[src/rtl/hamming_secded_decoder_if.sv]
// Valid/ready bus of the SECDED decoder: codeword in,
// decoded data plus error flags out.
interface hamming_secded_decoder_if #(
   parameter int DATA_W = 4,
   parameter int PAR_W  = 3
);
   localparam int CW = DATA_W + PAR_W + 1;

   logic              in_valid;
   logic              in_ready;
   logic [CW-1:0]     in_cw;
   logic              correct_en;
   logic              out_valid;
   logic              out_ready;
   logic [DATA_W-1:0] out_data;
   logic              err_single;
   logic              err_double;

   modport master (
      output in_valid, in_cw, correct_en, out_ready,
      input  in_ready, out_valid, out_data,
      input  err_single, err_double
   );

   modport slave (
      input  in_valid, in_cw, correct_en, out_ready,
      output in_ready, out_valid, out_data,
      output err_single, err_double
   );
endinterface

[src/rtl/hamming_secded_decoder.sv]
// Extended-Hamming SECDED decoder: 2-stage pipeline with
// valid/ready flow control and saturating error counters.
module hamming_secded_decoder #(
   parameter int DATA_W = 4,
   parameter int PAR_W  = 3,
   parameter int CNT_W  = 16
) (
   input  logic                    clk,
   input  logic                    rst_n,
   hamming_secded_decoder_if.slave bus,
   input  logic                    cnt_clr,
   output logic [CNT_W-1:0]        cnt_corr,
   output logic [CNT_W-1:0]        cnt_uncorr
);
   localparam int CW = DATA_W + PAR_W + 1;

   function automatic logic [PAR_W-1:0] syndrome(
      input logic [CW-1:0] cw
   );
      logic [PAR_W-1:0] s;
      s = '0;
      for (int i = 1; i < CW; i++) begin
         if (cw[i]) s = s ^ PAR_W'(i);
      end
      return s;
   endfunction

   // Data bits fill non-power-of-two positions in
   // ascending order; shifting in from the top lands
   // the first one at bit 0.
   function automatic logic [DATA_W-1:0] extract(
      input logic [CW-1:0] cw
   );
      logic [DATA_W-1:0] d;
      d = '0;
      for (int i = 1; i < CW; i++) begin
         if ((i & (i - 1)) != 0) begin
            d = (d >> 1) | (DATA_W'(cw[i]) << (DATA_W - 1));
         end
      end
      return d;
   endfunction

   logic              s1_valid_q, s1_valid_d;
   logic [CW-1:0]     cw_q, cw_d;
   logic [PAR_W-1:0]  syn_q, syn_d;
   logic              par_q, par_d;
   logic              ce_q, ce_d;

   logic              ov_q, ov_d;
   logic [DATA_W-1:0] data_q, data_d;
   logic              es_q, es_d;
   logic              ed_q, ed_d;

   logic [CNT_W-1:0]  corr_q, corr_d;
   logic [CNT_W-1:0]  uncorr_q, uncorr_d;

   logic              adv1, adv2, hs;
   logic              single, dbl;
   logic [CW-1:0]     fixed;

   assign adv2 = !ov_q || bus.out_ready;
   assign adv1 = !s1_valid_q || adv2;
   assign hs   = ov_q && bus.out_ready;

   assign bus.in_ready   = adv1 && rst_n;
   assign bus.out_valid  = ov_q;
   assign bus.out_data   = data_q;
   assign bus.err_single = es_q;
   assign bus.err_double = ed_q;
   assign cnt_corr       = corr_q;
   assign cnt_uncorr     = uncorr_q;

   always_comb begin
      single = 1'b0;
      dbl    = 1'b0;
      fixed  = cw_q;
      if (par_q) begin
         if (syn_q == '0) begin
            single = 1'b1;
         end else if (int'(syn_q) <= CW - 1) begin
            single = 1'b1;
            if (ce_q) fixed = cw_q ^ (CW'(1) << syn_q);
         end else begin
            dbl = 1'b1;
         end
      end else if (syn_q != '0) begin
         dbl = 1'b1;
      end
   end

   always_comb begin
      s1_valid_d = s1_valid_q;
      cw_d       = cw_q;
      syn_d      = syn_q;
      par_d      = par_q;
      ce_d       = ce_q;
      ov_d       = ov_q;
      data_d     = data_q;
      es_d       = es_q;
      ed_d       = ed_q;
      corr_d     = corr_q;
      uncorr_d   = uncorr_q;
      if (adv1) begin
         s1_valid_d = bus.in_valid;
         cw_d       = bus.in_cw;
         syn_d      = syndrome(bus.in_cw);
         par_d      = ^bus.in_cw;
         ce_d       = bus.correct_en;
      end
      // Flags are qualified so an empty slot reads all-zero.
      if (adv2) begin
         ov_d   = s1_valid_q;
         data_d = s1_valid_q ? extract(fixed) : '0;
         es_d   = s1_valid_q && single;
         ed_d   = s1_valid_q && dbl;
      end
      if (cnt_clr) begin
         corr_d   = '0;
         uncorr_d = '0;
      end else if (hs) begin
         if (es_q && corr_q != '1)   corr_d   = corr_q + 1'b1;
         if (ed_q && uncorr_q != '1) uncorr_d = uncorr_q + 1'b1;
      end
   end

   always_ff @(posedge clk or negedge rst_n) begin
      if (!rst_n) begin
         s1_valid_q <= 1'b0;
         cw_q       <= '0;
         syn_q      <= '0;
         par_q      <= 1'b0;
         ce_q       <= 1'b0;
         ov_q       <= 1'b0;
         data_q     <= '0;
         es_q       <= 1'b0;
         ed_q       <= 1'b0;
         corr_q     <= '0;
         uncorr_q   <= '0;
      end else begin
         s1_valid_q <= s1_valid_d;
         cw_q       <= cw_d;
         syn_q      <= syn_d;
         par_q      <= par_d;
         ce_q       <= ce_d;
         ov_q       <= ov_d;
         data_q     <= data_d;
         es_q       <= es_d;
         ed_q       <= ed_d;
         corr_q     <= corr_d;
         uncorr_q   <= uncorr_d;
      end
   end
endmodule

[src/flat_wrapper.sv]
// flat-port wrapper written by rule: the top's interface ports become plain ports
module hamming_secded_decoder_flat 
#(
   parameter int DATA_W = 4,
   parameter int PAR_W  = 3,
   parameter int CNT_W  = 16
)
  (clk, rst_n, cnt_clr, cnt_corr, cnt_uncorr, bus_in_valid, bus_in_cw, bus_correct_en, bus_out_ready, bus_in_ready, bus_out_valid, bus_out_data, bus_err_single, bus_err_double);
  hamming_secded_decoder_if #(.DATA_W(DATA_W), .PAR_W(PAR_W)) bus_i ();
  input  logic clk;
  input  logic rst_n;
  input  logic cnt_clr;
  output logic [CNT_W-1:0] cnt_corr;
  output logic [CNT_W-1:0] cnt_uncorr;
  input wire logic [$bits(bus_i.in_valid)-1:0] bus_in_valid;
  input wire logic [$bits(bus_i.in_cw)-1:0] bus_in_cw;
  input wire logic [$bits(bus_i.correct_en)-1:0] bus_correct_en;
  input wire logic [$bits(bus_i.out_ready)-1:0] bus_out_ready;
  output wire logic [$bits(bus_i.in_ready)-1:0] bus_in_ready;
  output wire logic [$bits(bus_i.out_valid)-1:0] bus_out_valid;
  output wire logic [$bits(bus_i.out_data)-1:0] bus_out_data;
  output wire logic [$bits(bus_i.err_single)-1:0] bus_err_single;
  output wire logic [$bits(bus_i.err_double)-1:0] bus_err_double;
  assign bus_i.in_valid = bus_in_valid;
  assign bus_i.in_cw = bus_in_cw;
  assign bus_i.correct_en = bus_correct_en;
  assign bus_i.out_ready = bus_out_ready;
  assign bus_in_ready = bus_i.in_ready;
  assign bus_out_valid = bus_i.out_valid;
  assign bus_out_data = bus_i.out_data;
  assign bus_err_single = bus_i.err_single;
  assign bus_err_double = bus_i.err_double;
  hamming_secded_decoder #(.DATA_W(DATA_W), .PAR_W(PAR_W), .CNT_W(CNT_W)) u_core (.clk(clk), .rst_n(rst_n), .bus(bus_i), .cnt_clr(cnt_clr), .cnt_corr(cnt_corr), .cnt_uncorr(cnt_uncorr));
endmodule
[config.mk]
export PLATFORM = asap7
export DESIGN_NAME = hamming_secded_decoder_flat
export DESIGN_NICKNAME = d
export VERILOG_FILES = /design/src/rtl/hamming_secded_decoder_if.sv /design/src/rtl/hamming_secded_decoder.sv /design/src/flat_wrapper.sv
export SDC_FILE = /design/constraint.sdc
export NUM_CORES = 1
export LEC_CHECK = 0
export ABC_AREA = 1
export BUFFER_PORTS_ARGS = -buffer_cell BUFx2_ASAP7_75t_R
export CAP_MARGIN = 10
export CELL_PAD_IN_SITES_DETAIL_PLACEMENT = 1
export CELL_PAD_IN_SITES_GLOBAL_PLACEMENT = 1
export CORE_MARGIN = 1
export CORE_UTILIZATION = 51
export CORNER = BC
export CTS_BUF_LIST = BUFx8_ASAP7_75t_R
export CTS_CLUSTER_SIZE = 40
export DETAILED_ROUTE_END_ITERATION = 10
export PLACE_DENSITY = 0.92
export SETUP_SLACK_MARGIN = 20.0
export SLEW_MARGIN = 40
export SYNTH_ARGS = -nofsm -noshare
export SYNTH_HDL_FRONTEND = slang
export SYNTH_SLANG_ARGS = --single-unit
[constraint.sdc]
# times in ps, capacitances in fF
create_clock -name clk -period 420 [get_ports clk]
set_clock_uncertainty 10 [all_clocks]
set_input_delay 42 -clock clk [delete_from_list [all_inputs] [get_ports clk]]
set_output_delay 42 -clock clk [all_outputs]
set_load 1 [all_outputs]
# ---- Yosys cells after proc, flatten, opt, wreduce, memory -nomap -nowiden
# Cells that the tools add are included.
dict set report totals {
  output_inout_bits 40
  ff_bits 53
  in_bits 14
  elab_cells 70
}
dict set report op_classes {
  shift 1
  n_eq_ne 2
  bitwise_logic 10
  add_sub_neg 2
  muxes 26
  n_reduce_logical 18
}
# op n
set op_table {}
lappend op_table {{2-to-1 mux 16 bit} 6}
lappend op_table {{adder 16 x 1 -> 16 bit, second input constant} 2}
lappend op_table {{inequality test 16 bit, second input constant} 2}
lappend op_table {{2-to-1 mux 3 bit} 10}
lappend op_table {{2-to-1 mux 8 bit} 3}
lappend op_table {{bitwise OR 3 x 4 -> 4 bit} 3}
lappend op_table {{parity 8 bit} 1}
lappend op_table {{<< shifter 1 x 3 -> 8 bit, first input constant} 1}
lappend op_table {{XOR 8 bit} 1}
lappend op_table {{logical AND 1 bit} 6}
lappend op_table {{NOT 2 bit} 3}
lappend op_table {{nonzero test 2 bit} 3}
lappend op_table {{2-to-1 mux 1 bit} 4}
lappend op_table {{2-to-1 mux 2 bit} 2}
lappend op_table {{2-to-1 mux 4 bit} 1}
lappend op_table {{AND reduction 2 bit} 2}
lappend op_table {{zero test 3 bit} 1}
lappend op_table {{NOT 3 bit} 1}
lappend op_table {{nonzero test 3 bit} 1}
lappend op_table {{zero test 1 bit} 2}
lappend op_table {{logical OR 1 bit} 2}
lappend op_table {{NOT 1 bit} 2}

# ---- Logic depth before layout (Yosys ltp)
# Gate-level depths: netlist of the first run.
dict set report logic_depth {
  depth_word 21
  depth_mapped 8
  ltp_nobuf 8
}

# ---- Least setup slack after synthesis of the first run
# OpenSTA, ideal clock, no wires.
dict set report synth_path {
  path_kind {register -> register}
  start {register u_core.corr_q[4], in the netlist u_core.cnt_corr[4]}
  end {register u_core.corr_q[11], in the netlist u_core.cnt_corr[11]}
  stages_incl_launch_ff 9
  period_less_slack_ps 222.0
  arrival_ps 196.6
  path_buffers 0
  slack_ps 198.0
  required_time_ps 394.6
  setup_ps 15.4
  cell_sequence {DFFASRHQNx1 -> NOR2x1 -> NAND2x1 -> NOR2x2 -> NAND2x2 -> OAI21x1 -> INVx2 -> NAND2x1 -> AOI21x1}
}
dict set report synth_via {
  elab_chain_len 4
  word_cells_on_any_way 8
  cone_classes {1 x add/sub; 1 x eq/ne; 3 x mux; 3 x reduce/logical}
}
# element line
set synth_lines {}
lappend synth_lines {{from (decl)} hamming_secded_decoder.sv:55} ;# logic [CNT_W-1:0] corr_q, corr_d;
lappend synth_lines {{from (signal assigned)} hamming_secded_decoder.sv:150} ;# corr_q <= corr_d;
lappend synth_lines {{adder 16 x 1 -> 16 bit / inequality test 16 bit (equally long branches)} hamming_secded_decoder.sv:122} ;# if (es_q && corr_q != '1) corr_d = corr_q + 1'b1;
lappend synth_lines {{2-to-1 mux 16 bit / logical AND 1 bit (equally long branches)} hamming_secded_decoder.sv:122}
lappend synth_lines {{2-to-1 mux 16 bit / nonzero test 2 bit (equally long branches)} n/a}
lappend synth_lines {{2-to-1 mux 16 bit / AND reduction 2 bit (equally long branches)} n/a}
# Parallel ways exist; a longest one is shown, timed or not. The select of a mux whose other input is x is not followed.
# A chain may end at the register's enable or synchronous reset.

# ---- Worst setup path in the final report of the first run
dict set report layout_path {
  start {register u_core.corr_q[0], in the netlist u_core.cnt_corr[0]}
  end {register u_core.corr_q[7], in the netlist u_core.cnt_corr[7]}
}
# Same word-level chain as after synthesis.

==> out/qor.txt, run 1 <==
Type of the worst setup path: flop to flop
Setup-failing EPs final: 0
CTS Buffer Depth: 2
I/O Buffers: 53
Mapped Cells: 353
Post-CTS setup buffers: 0
Share of cells above drive strength 1: 24.9%
Crit-path cells: NOR2x2, NAND2x2, NOR2x2, NAND2x2, OAI21x1, INVx2, NAND2x1, AOI21x1
Final hold vios: 0
Footprint of the multi-input gates: 25.5 sq um
Wirelength, routed: 905 um
Total vias in the final route: 3,251
Cts-stage hold buffer count: 0
Die Y: 11.6 um
R2R depth: 8
Yosys warns: 1
Largest area contributor in the netlist: DFFASRHQNx1
Syn avg cell area: 0.134 sq um
Worst-path clk slew: 15 ps
Total global-route track usage: 8.46%
Yosys reg bits: 49
Max VDD drop: 0.00301 V
Vias in the first global route: 3,244
CP max FO: 16
Synth top area share: 39.3%
Top cells by area, synth: DFFASRHQNx1 39%, NAND2x1 12%, XOR2x2 8.5%
Pre-Repair DR Iteration Count: 2
Reg area: 18.6 sq um
Hold path cells: 2
Max-slew headroom: 57.6%
Max_cap viols: 0
Rows: 35
Wire length on M2: 331 um
Count of pins over their slew limit: 0
CTS Sinks: 49
Crit-path max cell delay: 53 ps
Post_cts resized: 0
Leak: 27.1 nW
CP Depth: 8
Setup TNS: 0 ps
# fillers: 714
Final #Nets: 470
Post-DP HPWL: 709 um
Synthesized area: 47.3 sq um
Min cycle time layout: 286 ps
Die Span X: 11.6 um
Worst path required time: 432 ps
Ports: 54
# diodes: 0
Crit path DAT: 299 ps
M4 wire len: 66 um
Hold Crit Class: primary input to flop
Core area: 90.3 sq um
Final Cycle Share: 68.1%
Startpoint types: flop
Worst skew pair latency: 38 ps
Pin count of the biggest net entering global routing: 50
Peak Freq: 3500 MHz
DR vias/cell: 6.17
Num CTS Buffers: 5
Post-DR wirelength/cell: 1.72 um
Global-route wire length before repair: 1500 um
Critical Path Sink Type: flop
Root Driver: BUFx8
Top delay family on crit path: simple AND/OR/NAND/NOR gates
Area grow syn2layout: 18.1%
Slowest CP cell: DFFASRHQNx1
Sequential share of the synthesized area: 39.3%
Cell Count, Final, Fillers Out: 527
Min Hold Slack: 6.29 ps
RSZ-0062 raised after global routing: false
CTS tree: built
DR WL M3: 480 um
PwrDens: 6330 nW/um^2
Remaining routing DRC violations: 0
Worst-margin pin slew: 136 ps
Htree depth: 2
Status: completed
GP Congestion: 0.522
Worst Path Buf+Inv: 1
Unique cell type count in the Yosys netlist: 28
Placed cell count: 519
Drt initial violations: 73
Antenna viol nets, final: 0
Starting Density: 52.4%
GRT overflow: 0
Full die area: 135 sq um
-- cell type report --
class	instances	share of cell area, %
clock buffers	5	1.57
clock inverters	3	0.313
inverters	58	4.70
multi-input cells	239	45.6
flip-flops and latches	49	33.2
well taps	70	3.65
tie cells	49	3.84
repair buffers	54	7.07
-- flip-flops by register name, indices dropped and copies added (netlist names) --
signal and count:
u_core.cnt_corr 16, u_core.s1_valid_q 1, u_core.bus.out_valid 1, u_core.syn_q 3
u_core.bus.err_double 1, u_core.bus.err_single 1, u_core.cnt_uncorr 16, u_core.bus.out_data 4
u_core.par_q 1, u_core.cw_q 4, u_core.ce_q 1
-- per-stage QoR --
stage / worst slack [ps] / area, sq um / total power, mW / utilization, %
after CTS: 136 / 55.9 / 0.356 / 61.9
after global routing: 121 / 55.9 / 0.365 / 61.9
after global placement: 142 / 54.8 / 0.240 / 60.7
final: 134 / 55.9 / 0.354 / 61.9
after detailed placement: 140 / 54.8 / 0.241 / 60.7
after floorplan: 198 / 49.4 / 0.220 / -
-- placed cells by master, fill, tap and decap left out, drive strengths merged --
cell type / synthesis / final
AO31: 1 / 1
NOR2: 49 / 49
BUF: 6 / 59
AO21: 14 / 14
OAI21: 14 / 14
AND4: 1 / 1
OR3: 1 / 1
AND2: 8 / 8
XNOR2: 3 / 3
OA22: 1 / 1
TIEHI: 1 / 49
AOI21: 25 / 25
OA21: 2 / 2
NAND3: 5 / 5
NAND2: 68 / 68
AO32: 2 / 2
DFFASRHQN: 49 / 49
NOR3: 4 / 4
XOR2: 25 / 25
OR5: 1 / 1
AND3: 15 / 15
INV: 58 / 61
-- layer usage --
metal | vias up | track usage (%) | part of all wire [%]
M4 | 31 | 2.34 | 7.3
M6 | 0 | 0 | 0
M2 | 1841 | 17.9 | 37
M3 | 134 | 18.7 | 53
M7 | - | 0 | 0
M5 | 0 | 1.96 | 3.0
M1 | 1245 | - | -
-- kinds of logic after synthesis --
group           share of synthesized area [%]
other cells                            0.0924
compound gates                           13.9
simple gates                             30.5
xor+xnor                                 9.49
flops                                    39.3
buf+inv                                  6.75
-- worst paths after layout --
check / startpoint / endpoint / slack (ps)
max in group asynchronous: rst_n / u_core.bus.out_valid / 343
max: u_core.cnt_corr[0] / u_core.cnt_corr[7] / 134
min: bus_in_valid / u_core.s1_valid_q / 6
max reg2reg: u_core.cnt_corr[0] / u_core.cnt_corr[7] / 134
min in group asynchronous: rst_n / u_core.cnt_uncorr[6] / 19
min reg2reg: u_core.cnt_uncorr[15] / u_core.cnt_uncorr[15] / 39
-- cells in the mapped netlist --
cell,instances
XOR2x2,25
BUFx3,2
AO21x1,14
OA22x2,1
XNOR2x2,3
AND4x2,1
AND3x1,15
NAND2x2,3
OR3x1,1
AO31x2,1
BUFx6f,1
AOI21x1,25
DFFASRHQNx1,49
OA21x2,2
NOR3x1,4
INVx2,6
NOR2x1,45
TIEHIx1,1
NAND3x1,5
OAI21x1,14
NOR2x2,4
INVx1,52
BUFx4,1
NAND2x1,65
BUFx2,2
AND2x2,8
OR5x1,1
AO32x1,2
-- report_power, final --
part | internal (mW) | switching [mW] | total, mW
logic | 0.0395 | 0.0579 | 0.0974
clock network | 0.0568 | 0.0587 | 0.115
registers | 0.131 | 0.00964 | 0.141
total | 0.227 | 0.126 | 0.354
(Power assumes the default switching activity.)
==> run 2, diff against run 1 <==
--- a/config.mk
+++ b/config.mk
@@ -5,18 +5,18 @@
 export SDC_FILE = /design/constraint.sdc
 export NUM_CORES = 1
 export LEC_CHECK = 0
-export ABC_AREA = 1
+export ABC_AREA = 0
 export BUFFER_PORTS_ARGS = -buffer_cell BUFx2_ASAP7_75t_R
 export CAP_MARGIN = 10
 export CELL_PAD_IN_SITES_DETAIL_PLACEMENT = 1
 export CELL_PAD_IN_SITES_GLOBAL_PLACEMENT = 1
 export CORE_MARGIN = 1
-export CORE_UTILIZATION = 51
+export CORE_UTILIZATION = 46
 export CORNER = BC
 export CTS_BUF_LIST = BUFx8_ASAP7_75t_R
 export CTS_CLUSTER_SIZE = 40
 export DETAILED_ROUTE_END_ITERATION = 10
-export PLACE_DENSITY = 0.92
+export PLACE_DENSITY = 0.86
 export SETUP_SLACK_MARGIN = 20.0
 export SLEW_MARGIN = 40
 export SYNTH_ARGS = -nofsm -noshare
==> constraint.sdc (replaced) <==
# times in ps, capacitances in fF
create_clock -name clk -period 280 [get_ports clk]
set_clock_uncertainty 10 [all_clocks]
set_input_delay 28 -clock clk [delete_from_list [all_inputs] [get_ports clk]]
set_output_delay 28 -clock clk [all_outputs]
set_load 1 [all_outputs]
==> run 2 against run 1 <==
Power is 43% higher. Highest routed layer unchanged. Core utilization is 2.8 points lower. Routed wire length is 18% lower. Combinational power is 15% higher. Register-to-register slack worse by 86 ps. Die area is 6.3% lower. Sequential power is 57% higher. Final area is 14% lower. Flip-flop and latch count stayed put. Synthesized area is 17% lower.
==> out/qor.txt, run 2 <==
Status: completed (unchanged)
Most frequent cell after synthesis: DFFASRHQNx1 (was NAND2x1)
Worst-margin pin slew: 150 ps (was 136 ps)
Crit path DAT: 200 ps (was 299 ps)
Peak Freq: 4200 MHz
Full die area: 127 sq um (was 135 sq um)
Worst Path Buf+Inv: 1 (unchanged)
Placed standard-cell area: 46.7 sq um (was 54.8 sq um)
Synthesized area: 39.4 sq um (was 47.3 sq um)
Setup-failing EPs final: 0 (unchanged)
Crit-path cells: OR3x1, AND2x2, BUFx2 (was NOR2x2, NAND2x2, NOR2x2, NAND2x2, OAI21x1, INVx2, NAND2x1, AOI21x1)
Max VDD drop: 0.00307 V (was 0.00301 V)
Die Span X: 11.3 um (was 11.6 um)
Pin count of the biggest net entering global routing: 50 (unchanged)
Top FF cell, synth: DFFASRHQNx1 (unchanged)
Setup TNS: 0 ps (unchanged)
Top cells by count, synth: 49 x DFFASRHQNx1, 46 x INVx1, 17 x OAI21x1, 17 x XNOR2x2, 15 x NOR2x1 (was 65 x NAND2x1, 52 x INVx1, 49 x DFFASRHQNx1)
Final hold vios: 0 (unchanged)
Util after Layout: 59.0% (was 61.9%)
Mapped Cells: 272 (was 353)
Total global-route track usage: 7.56% (was 8.46%)
M4 wire len: 58 um (was 66 um)
Vias in the first global route: 2,735 (was 3,244)
GRT overflow: 0 (unchanged)
Final Cycle Share: 85.0%
GP Congestion: 0.502 (was 0.522)
CTS Sinks: 49 (unchanged)
Min cycle time layout: 238 ps
Post-DP HPWL: 573 um (was 709 um)
Pre-Repair DR Iteration Count: 2 (unchanged)
Post-CTS setup buffers: 0 (unchanged)
Wirelength, routed: 739 um (was 905 um)
Htree depth: 2 (unchanged)
Clock power share: 33.7% (was 32.7%)
Top cells by area, synth: DFFASRHQNx1 47%, XNOR2x2 6.9%, INVx1 5.1% (was DFFASRHQNx1 39%, NAND2x1 12%, XOR2x2 8.5%)
RSZ-0062 raised after global routing: false (unchanged)
Placed cell count: 431 (was 519)
Global-route wire length before repair: 1250 um (was 1500 um)
Num CTS Buffers: 5 (unchanged)
PwrDens: 10,400 nW/um^2 (was 6330 nW/um^2)
Yosys warns: 1 (unchanged)
Synth top area share: 47.1% (was 39.3%)
# diodes: 0 (unchanged)
Hold Crit Class: primary input to flop (unchanged)
Psw: 0.169 mW (was 0.126 mW)
Worst path required time: 242 ps (was 432 ps)
Total vias in the final route: 2,771 (was 3,251)
Pint: 0.335 mW (was 0.227 mW)
Drt initial violations: 65 (was 73)
Wire length on M2: 257 um (was 331 um)
Switching Share: 33.6% (was 35.7%)
Comb power frac: 22.1% (was 27.5%)
Ports: 54 (unchanged)
Async set-reset flop share out of synthesis: 100% (unchanged)
CTS Buffer Depth: 2 (unchanged)
Starting Density: 48.2% (was 52.4%)
Worst skew pair latency: 38 ps (about the same)
CP max FO: 12 (was 16)
Core area: 81.8 sq um (was 90.3 sq um)
Type of the worst setup path: flop to primary output (was flop to flop)
Root Driver: BUFx8 (unchanged)
Die Y: 11.3 um (was 11.6 um)
Rows: 33 (was 35)
Cell Count, Final, Fillers Out: 446 (was 527)
Unique cell type count in the Yosys netlist: 25 (was 28)
Final #Nets: 393 (was 470)
Critical Path Sink Type: primary output (was flop)
DR WL M3: 385 um (was 480 um)
Count of pins over their slew limit: 0 (unchanged)
Yosys reg bits: 49 (unchanged)
Slowest CP cell: DFFASRHQNx1 (unchanged)
Design area: 48.3 sq um (was 55.9 sq um)
Top delay family on crit path: simple AND/OR/NAND/NOR gates (unchanged)
Syn avg cell area: 0.145 sq um (was 0.134 sq um)
Area grow syn2layout: 22.5% (was 18.1%)
Worst-path clk slew: 14 ps (was 15 ps)
Most frequent cells in the layout: 60 x BUFx2, 49 x DFFASRHQNx1, 49 x TIEHIx1 (was 65 x NAND2x1, 54 x INVx1, 53 x BUFx2)
Max_cap viols: 0 (unchanged)
Leak: 22.6 nW (was 27.1 nW)
Crit-path max cell delay: 69 ps (was 53 ps)
CTS tree: built (unchanged)
Tot Pwr: 0.504 mW (was 0.354 mW)
Sequential share of the synthesized area: 47.1% (was 39.3%)
Post-DR wirelength/cell: 1.66 um (was 1.72 um)
Remaining routing DRC violations: 0 (unchanged)
Commonest non-fill, non-tap cell in the layout: BUFx2 (was NAND2x1)
Reg power frac: 44.1% (was 39.8%)
I/O Buffers: 53 (unchanged)
Share of cells above drive strength 1: 30.8% (was 24.9%)
Startpoint types: flop (unchanged)
DR vias/cell: 6.21 (was 6.17)
Antenna viol nets, final: 0 (unchanged)
Max-slew headroom: 53.1% (was 57.6%)
Largest area contributor in the netlist: DFFASRHQNx1 (unchanged)
[run 2: routing by layer]
| metal | vias to the layer above | global-route usage (%) | share of wire [%] |
|---|---|---|---|
| M7 | - | 0 | 0 |
| M6 | 0 | 0 | 0 |
| M5 | 0 | 2.98 | 5.0 |
| M4 | 40 | 2.68 | 7.8 |
| M3 | 137 | 16.0 | 52 |
| M2 | 1522 | 15.2 | 35 |
| M1 | 1072 | - | - |
[run 2: layout make-up]
class	count	area, sq um
Fill cell	637	33.5
Tap cell	66	1.92
Sequential cell	49	18.6
Timing Repair Buffer	62	4.55
Inverter	46	2.01
Multi-Input combinational cell	166	18.1
Clock buffer	5	0.875
Tie cell	49	2.14
Clock inverter	3	0.160
[run 2: what timing repair did]
| item | CTS | global route |
|---|---|---|
| hold buffers | 7 | 0 |
| hold endpoints to repair | 9 | 0 |
| gates resized for setup | 0 | 0 |
[run 2: worst reg2reg max path: stages (launching register included)]
cell and delay [ps]:
DFFASRHQNx1 52, OR4x2 42, OR4x2 44, OR2x2 25, OR5x1 35, AOI21x1 10
[run 2: stage by stage]
| step | hold WS [ps] | setup slack, ps |
|---|---|---|
| finish | 1.26 | 42.0 |
| global route | 0.319 | 36.1 |
| global placement | 28.6 | 56.3 |
| CTS | 0.911 | 42.3 |
| detailed placement | 29.0 | 51.3 |
| floorplan | 1.10 | 60.7 |
[run 2: power by group through the flow]
stage / combinational (mW) / sequential [mW] / clock (mW)
global route: 0.118 / 0.224 / 0.180
floorplan: 0.0880 / 0.220 / 0
detailed placement: 0.110 / 0.226 / 0
finish: 0.112 / 0.222 / 0.170
CTS: 0.112 / 0.222 / 0.173
global placement: 0.109 / 0.226 / 0
[run 2: logic make-up after synthesis]
group / count (synthesis) / synth area share (%)
other: 1 / 0.111
DFF: 49 / 47.1
buffers and inverters: 56 / 6.99
AOI/OAI and AO/OA: 48 / 13.6
and+or+nand+nor: 95 / 22.8
xor gates and xnor gates: 23 / 9.43
[run 2: path summary, 6_finish.rpt]
check,from,endpoint,slack (ps),depth (start not counted)
max,u_core.bus.out_valid,bus_in_ready,42,3
max reg2reg,u_core.cnt_corr[1],u_core.cnt_corr[15],48,5
min in group asynchronous,rst_n,u_core.cnt_corr[9],9,2
min,cnt_clr,u_core.cnt_corr[15],1,3
max in group asynchronous,rst_n,u_core.cnt_corr[14],224,2
min reg2reg,u_core.bus.out_data[3],u_core.bus.out_data[3],29,1
==> run 3, diff against run 2 <==
--- a/config.mk
+++ b/config.mk
@@ -16,6 +16,7 @@
 export CTS_BUF_LIST = BUFx8_ASAP7_75t_R
 export CTS_CLUSTER_SIZE = 40
 export DETAILED_ROUTE_END_ITERATION = 10
+export MAX_ROUTING_LAYER = M5
 export PLACE_DENSITY = 0.86
 export SETUP_SLACK_MARGIN = 20.0
 export SLEW_MARGIN = 40
==> run 3 against run 2 <==
Clock power grew 10%. Routed wire length increased by 2.0%. Critical endpoint unchanged. Flip-flop and latch count stayed put. Worst setup slack lost 0.15 ps. Largest power group unchanged. Core utilization increased by 0.16 points.
==> out/qor.txt, run 3 (same netlist as run 2, synthesis figures left out) <==
Worst path required time: 242 ps (about the same)
Post-CTS setup buffers: 0 (unchanged)
I/O Buffers: 53 (unchanged)
Die Y: 11.3 um (unchanged)
Rows: 33 (unchanged)
Total vias in the final route: 2,746 (was 2,771)
Cts-stage hold buffer count: 7 (unchanged)
Die Span X: 11.3 um (unchanged)
CP max FO: 12 (unchanged)
Post-DP HPWL: 560 um (was 573 um)
Setup WS post-layout: 41.8 ps (was 42.0 ps)
Antenna viol nets, final: 0 (unchanged)
Most frequent cells in the layout: 60 x BUFx2, 49 x DFFASRHQNx1, 49 x TIEHIx1 (unchanged)
R2R depth: 5 (unchanged)
Wirelength, routed: 754 um (was 739 um)
Area grow syn2layout: 22.8% (was 22.5%)
Num CTS Buffers: 5 (unchanged)
Worst-path clk slew: 14 ps (about the same)
Max VDD drop: 0.00330 V (was 0.00307 V)
# fillers: 624 (was 637)
Final Cycle Share: 85.1% (was 85.0%)
Post_cts resized: 0 (unchanged)
M4 track demand over resource: 2.39% (was 2.68%)
Type of the worst setup path: flop to primary output (unchanged)
Reg2reg setup slack: 48 ps (about the same)
Pin count of the biggest net entering global routing: 50 (unchanged)
Leak: 22.7 nW (was 22.6 nW)
Post-DR wirelength/cell: 1.69 um (was 1.66 um)
PwrDens: 10,800 nW/um^2 (was 10,400 nW/um^2)
Global-route wire length before repair: 1270 um (was 1250 um)
Crit path DAT: 200 ps (about the same)
Max_cap viols: 0 (unchanged)
Core area: 81.8 sq um (unchanged)
Status: completed (unchanged)
Crit-path cells: OR3x1, AND2x2, BUFx2 (unchanged)
Full die area: 127 sq um (unchanged)
Drt initial violations: 118 (was 65)
Critical Path Sink Type: primary output (unchanged)
Min cycle time layout: 238 ps (about the same)
CTS Buffer Depth: 2 (unchanged)
Slowest CP cell: DFFASRHQNx1 (unchanged)
CTS Sinks: 49 (unchanged)
# diodes: 0 (unchanged)
M2 usage: 16.1% (was 15.2%)
Setup-failing EPs final: 0 (unchanged)
Htree depth: 2 (unchanged)
Crit-path max cell delay: 70 ps (was 69 ps)
GR Util M3: 16.3% (was 16.0%)
Final #Nets: 393 (unchanged)
Final hold vios: 0 (unchanged)
Ports: 54 (unchanged)
GRT overflow: 0 (unchanged)
Worst r2r src: u_core.cnt_uncorr[0] (was u_core.cnt_corr[1])
Peak Freq: 4200 MHz (about the same)
Root Driver: BUFx8 (unchanged)
Starting Density: 48.2% (unchanged)
Share of cells above drive strength 1: 30.8% (unchanged)
Hold path cells: 3 (unchanged)
Max-slew headroom: 51.3% (was 53.1%)
Commonest non-fill, non-tap cell in the layout: BUFx2 (unchanged)
Worst setup endpoint: bus_in_ready (unchanged)
Hold Crit Class: primary input to flop (unchanged)
Setup TNS: 0 ps (unchanged)
Total global-route track usage: 10.1% (was 7.56%)
RSZ-0062 raised after global routing: false (unchanged)
Busiest grt layer: M3 (unchanged)
Vias in the first global route: 2,774 (was 2,735)
Pre-Repair DR Iteration Count: 3 (was 2)
Worst-margin pin slew: 156 ps (was 150 ps)
Startpoint types: flop (unchanged)
Setup crit start: u_core.bus.out_valid (unchanged)
RR Endpoint: u_core.cnt_uncorr[14] (was u_core.cnt_corr[15])
Worst skew pair latency: 37 ps (was 38 ps)
DR vias/cell: 6.16 (was 6.21)
Count of pins over their slew limit: 0 (unchanged)
Pre-CTS WS: 51.2 ps (was 51.3 ps)
Remaining routing DRC violations: 0 (unchanged)
GP Congestion: 0.521 (was 0.502)
CTS tree: built (unchanged)
Tot Pwr: 0.522 mW (was 0.504 mW)
-- run 3: changes by cell type in the layout (fill, tap and decap cells not counted) --
cell,previous run,this run
BUFx8,5,6
INVx2,2,0
INVx3,0,1
-- run 3: worst min path at each step --
stage,from,to
6_report,cnt_clr,u_core.cnt_corr[15]
5_1_grt,cnt_clr,u_core.cnt_corr[15]
4_1_cts,cnt_clr,u_core.cnt_corr[15]
3_5_place_dp,u_core.bus.out_data[1],u_core.bus.out_data[1]
3_3_place_gp,u_core.bus.out_data[3],u_core.bus.out_data[3]
2_1_floorplan,rst_n,u_core.bus.err_double
-- run 3: critical path: cells and delay by family (launching register included) --
kind	cells	cell delay (ps)
buf+inv	1	14
flops	1	70
simple gates	2	77
-- run 3: routing by layer --
layer | wire length (um) | share of wire [%] | vias to the layer above
M3 | 385 | 51 | 116
M7 | 0 | 0 | -
M2 | 283 | 38 | 1521
M6 | 0 | 0 | 0
M1 | - | - | 1072
M4 | 51 | 6.8 | 37
M5 | 34 | 4.5 | 0
-- run 3: through the flow --
stage                     area, sq um  utilization (%)  hold WS (ps)  cells
after detailed placement         46.7             57.1          29.1    431
after CTS                        48.4             59.2          1.34    446
after floorplan                  41.5                -          1.10    320
after global routing             48.4             59.2         0.943    446
final                            48.4             59.2          1.27    446
after global placement           46.7             57.1          28.5    431
-- run 3: final cells by class --
class                      count  area (sq um)  share of cell area, %
sequential                    49          18.6                   38.4
multi-input combinational    166          18.1                   37.3
timing repair buffer          62          4.55                   9.39
tie                           49          2.14                   4.43
inverter                      46          2.01                   4.16
tap                           66          1.92                   3.97
clock buffer                   6          1.05                   2.17
clock inverter                 2         0.117                  0.241
-- run 3: power by group --
group          leakage, nW  internal, mW  switching [mW]  total [mW]
logic                 16.6        0.0562          0.0561       0.112
clock network        0.978        0.0998          0.0873       0.187
registers             5.15         0.194          0.0284       0.223
